==> src/rtl/sim_run_ctrl.sv <==
// Simulation run controller: sequences the core reset, then watches the fetch
// stream for pass/fail addresses, a stuck pc, or a cycle budget running out.
module sim_run_ctrl #(
    parameter int unsigned     CW             = 32,
    parameter logic [CW-1:0]   RST_CYCLES     = CW'(10),
    parameter logic [CW-1:0]   TIMEOUT_CYCLES = CW'(1000),
    parameter logic [CW-1:0]   HANG_CYCLES    = CW'(64),
    parameter logic [31:0]     PASS_PC        = 32'h0000_0100,
    parameter logic [31:0]     FAIL_PC        = 32'h0000_0200
) (
    input  logic          clk,
    input  logic          reset_n,
    input  logic          ce,
    input  logic [31:0]   pc,
    input  logic [31:0]   inst,
    output logic          core_rst_n,
    output logic          done,
    output logic [2:0]    status,
    output logic [CW-1:0] cycle_cnt,
    output logic [CW-1:0] fetch_cnt,
    output logic [31:0]   last_inst
);

    typedef enum logic [2:0] {
        ST_HOLD, ST_RUN, ST_PASS, ST_FAIL, ST_HANG, ST_TOUT
    } state_t;

    localparam logic [CW-1:0] RST_LAST  = RST_CYCLES - CW'(1);
    localparam logic [CW-1:0] TOUT_LAST = TIMEOUT_CYCLES - CW'(1);

    state_t        state, state_next;
    logic [CW-1:0] hold_cnt;
    logic [CW-1:0] stall_cnt, stall_next;
    logic [31:0]   pc_reg;
    logic          pc_valid;
    logic          fetch, repeat_fetch, hang_hit;

    function automatic logic [CW-1:0] sat_inc(input logic [CW-1:0] v);
        return (&v) ? v : v + CW'(1);
    endfunction

    // NOTE: every signal written here gets a default first, so no path can infer a latch.
    always_comb begin
        fetch        = (state == ST_RUN) && ce;
        repeat_fetch = fetch && pc_valid && (pc == pc_reg);
        stall_next   = stall_cnt;
        if (fetch) stall_next = repeat_fetch ? sat_inc(stall_cnt) : '0;
        hang_hit     = repeat_fetch && (stall_next == HANG_CYCLES);

        state_next = state;
        case (state)
            ST_HOLD: if (hold_cnt == RST_LAST) state_next = ST_RUN;
            ST_RUN: begin
                if (fetch && pc == FAIL_PC)      state_next = ST_FAIL;
                else if (fetch && pc == PASS_PC) state_next = ST_PASS;
                else if (hang_hit)               state_next = ST_HANG;
                else if (cycle_cnt == TOUT_LAST) state_next = ST_TOUT;
            end
            default: state_next = state;
        endcase

        status = 3'd0;
        case (state)
            ST_PASS: status = 3'd1;
            ST_FAIL: status = 3'd2;
            ST_HANG: status = 3'd3;
            ST_TOUT: status = 3'd4;
            default: status = 3'd0;
        endcase
        done = (status != 3'd0);
    end

    // NOTE: sequential state uses non-blocking assignments so every flop samples pre-edge values.
    always_ff @(posedge clk or negedge reset_n) begin
        if (!reset_n) begin
            state      <= ST_HOLD;
            core_rst_n <= 1'b0;
            hold_cnt   <= '0;
            cycle_cnt  <= '0;
            fetch_cnt  <= '0;
            stall_cnt  <= '0;
            last_inst  <= '0;
            pc_reg     <= '0;
            pc_valid   <= 1'b0;
        end else begin
            state      <= state_next;
            core_rst_n <= (state_next != ST_HOLD);
            if (state == ST_HOLD) hold_cnt <= sat_inc(hold_cnt);
            // The cycle that ends the run is not counted, so a timeout freezes at TIMEOUT_CYCLES-1.
            if (state == ST_RUN && state_next == ST_RUN) cycle_cnt <= sat_inc(cycle_cnt);
            if (fetch) begin
                fetch_cnt <= sat_inc(fetch_cnt);
                last_inst <= inst;
                pc_reg    <= pc;
                pc_valid  <= 1'b1;
                stall_cnt <= stall_next;
            end
        end
    end

endmodule
==> config.mk <==
export PLATFORM = asap7
export DESIGN_NAME = sim_run_ctrl
export DESIGN_NICKNAME = d
export VERILOG_FILES = /design/src/rtl/sim_run_ctrl.sv
export SDC_FILE = /design/constraint.sdc
export NUM_CORES = 1
export LEC_CHECK = 0
export BUFFER_PORTS_ARGS = -buffer_cell BUFx4_ASAP7_75t_R
export CORE_ASPECT_RATIO = 0.7
export CORE_MARGIN = 2
export CORE_UTILIZATION = 29
export CORNER = TC
export DETAILED_ROUTE_END_ITERATION = 8
export HOLD_SLACK_MARGIN = 8.0
export REMOVE_ABC_BUFFERS = 1
export SYNTH_ARGS = -nofsm -noshare
export SYNTH_HDL_FRONTEND = slang
export SYNTH_SLANG_ARGS = --single-unit
==> constraint.sdc <==
# times in ps, capacitances in fF
create_clock -name clk -period 480 [get_ports clk]
set_clock_uncertainty 10 [all_clocks]
set_input_delay 24 -clock clk [delete_from_list [all_inputs] [get_ports clk]]
set_output_delay 24 -clock clk [all_outputs]
set_load 5 [all_outputs]
## Yosys cells after proc, flatten, opt, wreduce, memory -nomap -nowiden

Cells that the tools add are included.

| word-level totals | value |
|---|---|
| output and inout port bits | 101 |
| input port bits | 67 |
| logic and storage cells | 55 |
| register bits | 197 |

| operators by class | value |
|---|---|
| equal/unequal tests | 12 |
| multiplexer cells | 10 |
| bitwise logic cells | 3 |
| add/sub/neg operators | 4 |
| reductions and logical operators | 17 |

Operator list:

| kind | count |
|---|---|
| 32-bit by 1-bit adder with 32-bit output (second input constant) | 4 |
| 32-bit AND reduction | 4 |
| 32-bit two-way mux | 3 |
| 32-bit by 10-bit == test with 1-bit output (second input constant) | 2 |
| 32-bit == test | 1 |
| 32-bit by 4-bit == test with 1-bit output (second input constant) | 1 |
| 32-bit by 7-bit == test with 1-bit output (second input constant) | 1 |
| 32-bit by 9-bit == test with 1-bit output (second input constant) | 1 |
| 3-bit two-way mux | 5 |
| 3-bit case mux with 4 select lines | 1 |
| 1-bit logical AND | 7 |
| 3-bit by 1-bit == test with 1-bit output (second input constant) | 2 |
| 3-bit by 2-bit == test with 1-bit output (second input constant) | 2 |
| 3-bit == test (second input constant) | 2 |
| 3-bit case mux with 2 select lines | 1 |
| 2-bit AND reduction | 3 |
| 3-bit nonzero test | 2 |
| 3-bit zero test | 1 |
| 1-bit inverter | 3 |

## Depth between registers and ports, before layout

Gate-level depths: netlist of the first run.

| depth | value |
|---|---|
| word-level depth | 15 |
| gate-level depth with buffers | 11 |
| mapped depth without buffers | 9 |

## Worst setup path after synthesis of the first run

OpenSTA, ideal clock, no wires.

| timing path | value |
|---|---|
| path type | register to register |
| start point | register stall_cnt[1] |
| end point | register cycle_cnt[30] |
| data required time | 441.7 ps |
| slack | -8.5 ps |
| clock period less this slack | 488.5 ps |
| buffers on the path | 2 |
| cell stages (with the launch flop) | 11 |
| library setup time | 28.3 ps |
| arrival time | 450.2 ps |
| cell sequence | DFFASRHQNx1 > OR4x1 > NOR3x1 > AND4x1 > BUFx2 > AOI21x1 > OR5x1 > OA31x2 > BUFx3 > AND3x1 > XNOR2x1 |

| on the way | value |
|---|---|
| cells in the longest elaborated chain, start to end | 13 |
| elaborated cells on any way between the ends | 14 |
| those cells by class | add/sub (1); eq/ne (2); mux (7); reduce/logical (4) |

RTL lines:

| what | RTL line | text |
|---|---|---|
| start: declaration | 33 | `logic [CW-1:0] stall_cnt, stall_next;` |
| start signal: assignment | 96 | `stall_cnt <= stall_next;` |
| 32-bit by 1-bit adder with 32-bit output or 32-bit AND reduction (tied branches) | 39 | `return (&v) ? v : v + CW'(1);` |
| 32-bit two-way mux | 39 |  |
| 32-bit two-way mux | 47 | `if (fetch) stall_next = repeat_fetch ? sat_inc(stall_cnt) : '0;` |
| 32-bit two-way mux (*) | 47 |  |
| 32-bit by 7-bit == test with 1-bit output (*) | 48 | `hang_hit = repeat_fetch && (stall_next == HANG_CYCLES);` |
| 1-bit logical AND (*) | 48 |  |
| 3-bit two-way mux (*) | 56 | `else if (hang_hit) state_next = ST_HANG;` |
| 3-bit two-way mux (*) | 55 | `else if (fetch && pc == PASS_PC) state_next = ST_PASS;` |
| 3-bit two-way mux (*) | 54 | `if (fetch && pc == FAIL_PC) state_next = ST_FAIL;` |
| 3-bit case mux with 2 select lines (*) | 51 | `case (state)` |
| 3-bit by 1-bit == test with 1-bit output (*) | 90 | `if (state == ST_RUN && state_next == ST_RUN) cycle_cnt <= sat_inc(cycle_cnt);` |
| 1-bit logical AND (*) | 90 |  |
| 2-bit AND reduction (no source line) (*) | -- |  |
| end signal: assignment | 90 |  |
| end: declaration | 19 | `output logic [CW-1:0] cycle_cnt,` |

Mark *: on every way between the ends. The rest lies on a longest branch, timed or not.
A chain may end at the register's enable or synchronous reset.

## Final worst setup path of the first run

| timing path | value |
|---|---|
| start point | register pc_reg[14] |
| end point | register cycle_cnt[5] |

| on the way | value |
|---|---|
| cells in the longest elaborated chain, start to end | 13 |

RTL lines:

| what | RTL line | text |
|---|---|---|
| start: declaration | 34 | `logic [31:0] pc_reg;` |
| start signal: assignment | 94 | `pc_reg <= pc;` |
| 32-bit == test (*) | 45 | `repeat_fetch = fetch && pc_valid && (pc == pc_reg);` |
| 1-bit logical AND (*) | 45 |  |
| 32-bit two-way mux (2 in a row) | 47 |  |
| 32-bit by 7-bit == test with 1-bit output | 48 |  |
| 1-bit logical AND (*) | 48 |  |
| 3-bit two-way mux (*) | 56 |  |
| 3-bit two-way mux (*) | 55 |  |
| 3-bit two-way mux (*) | 54 |  |
| 3-bit case mux with 2 select lines (*) | 51 |  |
| 3-bit by 1-bit == test with 1-bit output (*) | 90 |  |
| 1-bit logical AND (*) | 90 |  |
| 2-bit AND reduction (no source line) (*) | -- |  |

Marked as above.

==> results of run 1 <==
[repair_timing]
| item | CTS | global route |
|---|---|---|
| setup buffers | 0 | 2 |
| hold endpoints to repair | 128 | 5 |
| setup endpoints to repair | 0 | 21 |
| hold buffers | 216 | 5 |
[cell families after synthesis]
logic type | count (synthesis) | synth area share, %
AOI/OAI and AO/OA | 185 | 12.9
xor gates and xnor gates | 118 | 12.3
buffers and inverters | 169 | 5.46
DFF | 197 | 47.4
other | 1 | 0.0278
and+or+nand+nor | 365 | 21.9
[cell type report]
class | instances | area [um2] | share of cell area (%)
sequential | 197 | 74.7 | 34.6
inverter | 134 | 5.86 | 2.71
tap | 178 | 5.19 | 2.40
timing repair buffer | 461 | 40.1 | 18.6
multi-input combinational | 668 | 74.3 | 34.4
clock inverter | 8 | 1.01 | 0.466
clock buffer | 24 | 6.25 | 2.90
tie | 197 | 8.62 | 3.99
[routing by layer]
metal  GRT usage [%]  part of all wire, %  vias up
M7                 0                    0        -
M6                 0                    0        0
M5              1.63                  3.8        0
M4              2.11                  9.7      124
M3              11.8                   45      671
M2              16.2                   42     6901
M1                 -                    -     4551
[stage by stage]
stage	total power (uW)	instances	util [%]	setup TNS [ps]
final	904	1867	40.6	0
after global routing	929	1867	40.6	-33.3
after CTS	911	1860	40.5	0
after detailed placement	405	1612	36.1	0
after global placement	405	1612	36.1	0
after floorplan	375	1196	-	-10481
[power by group]
part	internal [uW]	switching [uW]
Combinational	35.9	37.8
Sequential	346	0.119
Clock	281	203
Total	662	241
[Yosys cell counts, drive strengths merged, types with 19 or more instances]
library cell,count,share of area [%]
XOR2,20,2.0
OR5,26,1.9
AO21,90,5.0
OAI22,19,1.8
XNOR2,98,10
OR3,61,3.4
AND2,72,4.0
OAI21,33,2.4
INV,134,3.7
AND3,31,1.7
NOR2,61,3.4
AND4,24,1.6
OR4,48,3.1
DFFASRHQN,197,47
BUF,35,1.7
[cells in the final DEF, fill, tap and decap left out, drive strengths merged]
master,n
AO31,4
AND2,72
AND5,7
AO22,3
OA31,2
OR3,61
OR5,26
NOR2,61
AOI211,1
AND4,24
AO221,1
DFFASRHQN,197
NOR3,4
AO21,90
OAI22,19
OA22,1
AND3,31
OA211,1
OAI21,33
AOI22,3
AO32,2
AO211,1
NAND3,4
OR2,18
OR4,48
AOI21,10
NAND2,9
CKINVDC,1
OA21,14
TIEHI,197
BUF,485
XOR2,20
INV,141
XNOR2,98
[final timing paths]
kind | startpoint | cells past startpoint | slack, ps | to
min in group clk | inst[6] | 5 | 11 | last_inst[6]$_DFFE_PN0P_
setup / recovery | pc_reg[14]$_DFFE_PN0P_ | 10 | 2 | cycle_cnt[5]$_DFFE_PN0P_
hold / removal | reset_n | 5 | 9 | last_inst[25]$_DFFE_PN0P_
setup reg to reg | pc_reg[14]$_DFFE_PN0P_ | 10 | 2 | cycle_cnt[5]$_DFFE_PN0P_
hold reg to reg | pc_valid$_DFFE_PN0P_ | 1 | 46 | pc_valid$_DFFE_PN0P_
max in group asynchronous | reset_n | 5 | 384 | core_rst_n$_DFF_PN0_
[worst max-delay path, stage by stage, from the launching register on]
cell and delay [ps]:
DFFASRHQNx1 66, XNOR2x2 42, OR4x1 37, OR4x1 38, OR5x1 44, OR5x1 53, OR5x1 54, OA31x2 36
BUFx6f 26, AND4x1 19, XNOR2x2 28
==> summary.txt, run 1 <==
Outcome
  • Status: finished clean

Final layout
  • Antenna cells: 0
  • Fill cells: 2,517
  • Area grow syn2layout: 37.1%
  • Nets@finish: 1,743
  • Share of cells above drive strength 1: 41.3%
  • Final Cell Area: 216 um2

STA
  • Min Hold Slack: 8.64 ps
  • Worst slew pin tran: 283 ps
  • Setup violation total in the final timing report: 0
  • Slew Viols, Final: 0
  • Min Tclk post-route: ~480 ps
  • Final hold vios: 0
  • Max_slew headroom: 11.4%
  • Fin crit share: 99.6%
  • PnR worst setup slack: 1.92 ps
  • Unrepaired setup endpoints after global routing: true
  • Fmax: about 2100 MHz

Routing
  • Final antenna-violating net count: 0
  • Drt via density: 6.56
  • Post-route DRC: 0
  • DR WL/cell: 2.15 um
  • DRT iter0 DRCs: 362
  • Wire length on M2: 1680 um
  • M4 routed WL: 390 um
  • DRT Wirelength: between 4000 and 5000 um
  • M3 wire length: between 1500 and 2000 um
  • DR pass1 iterations: 4
  • DR vias: 12,200

Place
  • Dpl cell area: 192 um2
  • DPL Wire Length: 2930 um
  • Port bufs: between 150 and 200
  • Post-place setup slack: between 2 and 3 ps
  • Gpl congestion: between 0.5 and 0.6

Yosys
  • Post-synthesis instance area: 158 um2
  • Library cells used by synthesis: 37
  • Yosys Warn Count: 1
  • Mean Syn Cell Area: between 0.15 and 0.2 um2
  • Prevailing post-synth register cell: DFFASRHQNx1
  • #FFs+latches synth: 197
  • Register area share after synthesis: about 47%
  • Syn Inst Count: 1,035
  • Async SR Flop Fraction: 100%

Floorplan
  • Die Height: roughly 24 um
  • Rows: 71
  • Core Box Area: 532 um2
  • Die area: 749 um2
  • Die Span X: 31.9 um
  • Boundary Pins: 168
  • Initial Utilization: 29.6%

Critical path
  • Max FO, Critical Path: 10
  • Setup CP Type: reg2reg
  • Worst EP arrival: 529 ps
  • Crit end category: flip-flop
  • Crit start category: flip-flop
  • Critical Path RT: 531 ps

Clock network
  • CTS max path bufs: 2
  • H-tree depth: 4
  • Clock-pin slew on the worst setup and hold paths: roughly 18 ps
  • CTS Root Cell: BUFx8
  • # clock sinks: 197
  • Num CTS Buffers: 17
  • CTS tree: built
  • Clk Latency, worst-skew pair: ~85 ps

Global route
  • Global-route wire length before repair: 6240 um
  • Largest net degree at the start of global routing: 80
  • GRT Overall Usage: 6.45%
  • Grt ovf: 0
  • Vias in the first global route: 11,200

Run
  • Max cap viols: 0

Worst hold path
  • HP Class: in2async

Pwr
  • Maximum vdd drop: 3040 uV
  • Cell Pwr Density: 4190 mW/mm2
  • Pleak: 0.214 uW
No activity file was read; power rests on OpenSTA's default activity.
==> inputs of run 2 (changes only) <==
CELL_PAD_IN_SITES_DETAIL_PLACEMENT = 1   (was unset)
CELL_PAD_IN_SITES_GLOBAL_PLACEMENT = 1   (was unset)
GPL_ROUTABILITY_DRIVEN = 1   (was unset)
PLACE_DENSITY_LB_ADDON = 0.1   (was unset)
==> summary.txt, run 2 (synthesized netlist as in run 1, its figures left out) <==
Critical path
  • Slowest stage delay, CP: 70 ps
  • R2R depth: 10
  • Crit start category: flip-flop
  • Crit end category: flip-flop
  • Setup CP Type: reg2reg
  • Critical path, cell by cell: OR4x1 > OR3x2 > OR3x1 > OR4x1 > XNOR2x2 > OR5x1 > OA31x2 > BUFx6f > AND4x1 > XNOR2x2
  • R2R setup slack: -3 ps
  • Worst EP arrival: 536 ps
  • Max FO, Critical Path: 15
  • Worst R2R End: cycle_cnt[17]$_DFFE_PN0P_
  • Worst r2r src: stall_cnt[1]$_DFFE_PN0P_
  • Critical path's slowest cell: DFFASRHQNx1
  • Critical Path RT: ~530 ps

STA
  • Max_slew headroom: about 14%
  • Slew Viols, Final: 0
  • Unrepaired setup endpoints after global routing: true
  • Min Tclk post-route: between 400 and 500 ps
  • Fmax: 2070 MHz
  • Worst slew pin tran: 276 ps
  • Min Hold Slack: 13.2 ps
  • Setup TNS: -5.29 ps
  • Setup violation total in the final timing report: 2
  • PnR worst setup slack: -3.29 ps
  • Final hold vios: 0
  • Fin crit share: 101%

Pwr
  • Cell Pwr Density: 4160 mW/mm2
  • Internal: around 650 uW
  • Combinational power share: between 8 and 9%
  • Sequential power share: 37.6%
  • Maximum vdd drop: 2880 uV
  • Sw Ratio: 29.4%
  • Part of the power in the clock network: 54.1%
  • P_sw: 270 uW
  • Pleak: 0.221 uW

Clock network
  • # clock sinks: ~200
  • Clk Latency, worst-skew pair: 86 ps
  • CTS Root Cell: BUFx8
  • CTS max path bufs: 2
  • H-tree depth: 4
  • Num CTS Buffers: 17
  • Clock-pin slew on the worst setup and hold paths: 16 ps
  • CTS tree: built

Final layout
  • Area grow syn2layout: 40.2%
  • Leading cell type in the layout, fill and taps excluded: BUFx2
  • Most frequent cells in the layout: BUFx2, DFFASRHQNx1, TIEHIx1, BUFx4, INVx1
  • Antenna cells: 0
  • Fill cells: 3,327
  • Post-Layout Cell Count: 1,904
  • Share of cells above drive strength 1: between 40% and 50%
  • Nets@finish: 1,780

Floorplan
  • Core Box Area: ~530 um2
  • Rows: between 70 and 80
  • Boundary Pins: around 170
  • Die Span X: 31.9 um
  • Initial Utilization: 29.6%
  • Die Height: 23.5 um
  • Die area: 749 um2

Global route
  • Vias in the first global route: 11,600
  • Grt ovf: 0
  • GRT Overall Usage: under 10%
  • Largest net degree at the start of global routing: 86
  • Global-route wire length before repair: 6760 um

Routing
  • Final antenna-violating net count: 0
  • M3 wire length: between 1500 and 2000 um
  • M4 routed WL: a little over 300 um
  • Wire length on M2: 1990 um
  • DRT iter0 DRCs: 275
  • Post-route DRC: 0
  • DR vias: 12,400
  • DR pass1 iterations: 4
  • Drt via density: 6.51
  • DR WL/cell: approximately 2.3 um
  • DRT Wirelength: 4440 um

Run
  • Max cap viols: 0

Outcome
  • Status: finished, violations left
  • Failing checks: negative setup slack

Place
  • Port bufs: 167
  • Gpl congestion: 0.548
  • DPL Wire Length: 3200 um
  • Placed Cells: 1,616

Worst hold path
  • HP Class: in2async
-- run 2: cell count changes in the layout (fill, tap and decap cells not counted), sizes merged --
cell and change:
BUF +31, CKINVDC +7, INV -1
-- run 2: what timing repair did --
action	CTS	global route
pin swaps	4	2
setup buffers	9	11
hold endpoints to repair	131	0
setup endpoints to repair	12	33
hold buffers	236	0
-- run 2: worst max path at each step --
stage / startpoint / to / slack (ps) / depth (start not counted)
after floorplan: state[0]$_DFF_PN0_ / fetch_cnt[30]$_DFFE_PN0P_ / -186 / 9
after global placement: stall_cnt[4]$_DFFE_PN0P_ / cycle_cnt[17]$_DFFE_PN0P_ / 0.3 / 10
after detailed placement: stall_cnt[4]$_DFFE_PN0P_ / cycle_cnt[17]$_DFFE_PN0P_ / -5 / 10
after CTS: pc_reg[19]$_DFFE_PN0P_ / cycle_cnt[17]$_DFFE_PN0P_ / -0.3 / 10
after global routing: stall_cnt[1]$_DFFE_PN0P_ / cycle_cnt[17]$_DFFE_PN0P_ / -14 / 10
final: stall_cnt[1]$_DFFE_PN0P_ / cycle_cnt[17]$_DFFE_PN0P_ / -3 / 10
-- run 2: layout make-up --
cell class,instances,area [um2],area share [%]
Tap cell,178,5.19,2.35
Multi-Input combinational cell,668,74.6,33.7
Inverter,134,5.86,2.65
Clock inverter,14,3.19,1.45
Sequential cell,197,74.7,33.8
Tie cell,197,8.62,3.90
Timing Repair Buffer,498,43.3,19.6
Clock buffer,18,5.51,2.49
-- run 2: through the flow --
step / utilization (%) / power, uW / setup slack (ps) / cell area (um2)
2_1_floorplan: - / 375 / -186 / 163
3_3_place_gp: 36.2 / 406 / 0.344 / 193
3_5_place_dp: 36.2 / 406 / -4.54 / 193
4_1_cts: 41.3 / 928 / -0.310 / 220
5_1_grt: 41.5 / 947 / -13.7 / 221
6_report: 41.5 / 919 / -3.29 / 221
-- run 2: power by group through the flow --
stage / Sequential [uW] / Clock, uW / Combinational (uW)
after floorplan: 355 / 0 / 20.1
after global placement: 354 / 0 / 51.6
after detailed placement: 354 / 0 / 51.6
after CTS: 346 / 506 / 76.2
after global routing: 345 / 521 / 81.2
final: 346 / 497 / 76.4
-- run 2: layer usage --
| layer | up-vias | part of all wire, % | track usage, % |
|---|---|---|---|
| M4 | 131 | 6.9 | 2.27 |
| M7 | - | 0 | 0 |
| M3 | 498 | 45 | 13.1 |
| M2 | 7129 | 45 | 18.1 |
| M5 | 4 | 3.5 | 1.65 |
| M1 | 4631 | - | - |
| M6 | 0 | 0 | 0 |
-- run 2: worst max-delay path: cells and delay by family (launching register included) --
family                 cells  cell delay [ps]
buffers and inverters      1               28
AND/OR/NAND/NOR            6              253
XOR/XNOR                   2               59
flip-flops                 1               70
AO/OA/AOI/OAI              1               36
==> inputs of run 3 (changes only) <==
CORE_MARGIN = 1   (was 2)
CORE_UTILIZATION = 43   (was 29)
SLEW_MARGIN = 10   (was unset)
==> summary.txt, run 3 (synthesized netlist as in run 1, its figures left out) <==
Outcome
  • Status: finished clean

STA
  • PnR worst setup slack: ~2.2 ps
  • Fin crit share: 99.5%
  • Fmax: 2090 MHz
  • Slew Viols, Final: 0
  • Unrepaired setup endpoints after global routing: true
  • Worst slew pin tran: between 200 and 250 ps
  • Min Hold Slack: 12.7 ps
  • Max_slew headroom: between 30 and 40%
  • Final hold vios: 0
  • Min Tclk post-route: about 480 ps
  • Setup violation total in the final timing report: 0

Clock network
  • CTS Root Cell: BUFx8
  • CTS max path bufs: 2
  • Num CTS Buffers: 17
  • H-tree depth: 4
  • # clock sinks: 197
  • Clk Latency, worst-skew pair: 82 ps
  • Clock-pin slew on the worst setup and hold paths: 17 ps
  • CTS tree: built

Final layout
  • Fin util: 59.2%
  • Share of cells above drive strength 1: 41.0%
  • Post-Layout Cell Count: approximately 1,800
  • Nets@finish: roughly 1,700
  • Antenna cells: 0
  • Most frequent cells in the layout: BUFx2, DFFASRHQNx1, TIEHIx1, BUFx4, INVx1
  • Leading cell type in the layout, fill and taps excluded: BUFx2
  • Area grow syn2layout: 36.7%

Critical path
  • Setup CP Type: reg2reg
  • R2R depth: 10
  • Worst r2r src: stall_cnt[2]$_DFFE_PN0P_
  • Critical Path RT: 530 ps
  • Max FO, Critical Path: 10
  • Critical Path Sink: cycle_cnt[17]$_DFFE_PN0P_
  • Worst R2R End: cycle_cnt[17]$_DFFE_PN0P_
  • Worst EP arrival: 527 ps
  • R2R setup slack: 2 ps
  • Crit start category: flip-flop
  • Crit path from: stall_cnt[2]$_DFFE_PN0P_
  • Crit end category: flip-flop

Place
  • Port bufs: around 170
  • DPL Wire Length: 2750 um
  • Placed Cells: ~1,500
  • Gpl congestion: 0.571
  • Post-place setup slack: 1.53 ps

Floorplan
  • Die Span X: roughly 25 um
  • Die area: 448 um2
  • Die Height: 18.0 um
  • Boundary Pins: between 150 and 200
  • Initial Utilization: 43.3%
  • Core Box Area: 364 um2
  • Rows: between 50 and 60

Routing
  • DR vias: approximately 12,000
  • Wire length on M2: between 1500 and 2000 um
  • DRT iter0 DRCs: 240
  • DR WL/cell: 2.29 um
  • Top sig layer: M5
  • Final antenna-violating net count: 0
  • M3 wire length: 1970 um
  • M4 routed WL: approximately 340 um
  • DRT Wirelength: between 4000 and 5000 um
  • Post-route DRC: 0
  • DR pass1 iterations: 4
  • Drt via density: 6.97

Global route
  • Grt ovf: 0
  • Vias in the first global route: around 12,000
  • Largest net degree at the start of global routing: 88
  • Global-route wire length before repair: between 6000 and 7000 um
  • GRT Overall Usage: around 11%

Pwr
  • Cell Pwr Density: 4300 mW/mm2
  • Maximum vdd drop: 3100 uV
  • Total chip power: 925 uW
  • Pleak: 0.215 uW

Worst hold path
  • HP Class: in2reg

Run
  • Max cap viols: 0
==> run 3: what timing repair did <==
item | in CTS | in global routing
setup buffers | 0 | 8
hold endpoints to repair | 178 | 0
hold buffers | 203 | 0
pin swaps | 1 | 7
endpoints found under the setup margin | 3 | 15
==> run 3: how the worst min path moves through the flow <==
stage                               from                         to  slack (ps)  depth (start not counted)
detailed placement  pc_valid$_DFFE_PN0P_       pc_valid$_DFFE_PN0P_          46                          1
finish                          inst[21]  last_inst[21]$_DFFE_PN0P_          13                          5
global placement                inst[13]  last_inst[13]$_DFFE_PN0P_          46                          2
floorplan                        reset_n       core_rst_n$_DFF_PN0_          -7                          0
CTS                               pc[27]     pc_reg[27]$_DFFE_PN0P_           8                          5
global route                    inst[18]  last_inst[18]$_DFFE_PN0P_           9                          5
==> run 3: through the flow <==
step / setup TNS, ps / area (um2)
after detailed placement: 0 / 190
after global placement: 0 / 190
after global routing: -8.91 / 215
after CTS: 0 / 214
after floorplan: -10481 / 163
final: 0 / 215
==> run 3: power breakdown <==
part	leakage [uW]	internal (uW)	switching (uW)
logic	0.168	34.1	37.9
clock network	0.0112	264	243
registers	0.0349	345	0.125
==> run 3: area by class of cell <==
class,instances,area [um2]
tie,197,8.62
clock inverter,15,3.95
inverter,134,5.86
multi-input combinational,668,74.5
timing repair buffer,445,39.0
sequential,197,74.7
clock buffer,17,5.31
tap,118,3.44
fill,2562,149
==> run 3: critical path, stage by stage (launching register included) <==
cell         delay, ps
DFFASRHQNx1         69
OR5x1               67
OR3x1               40
OR3x1               37
XOR2x2              29
OR5x1               45
OR5x1               45
OA31x2              36
BUFx6f              26
AND4x1              19
XNOR2x2             28
==> run 3: routing by layer <==
layer / track usage [%] / up-vias
M1: - / 4522
M2: 27.5 / 7143
M3: 22.0 / 677
M4: 2.71 / 136
M5: 2.38 / 0
M6: 0 / 0
M7: 0 / -
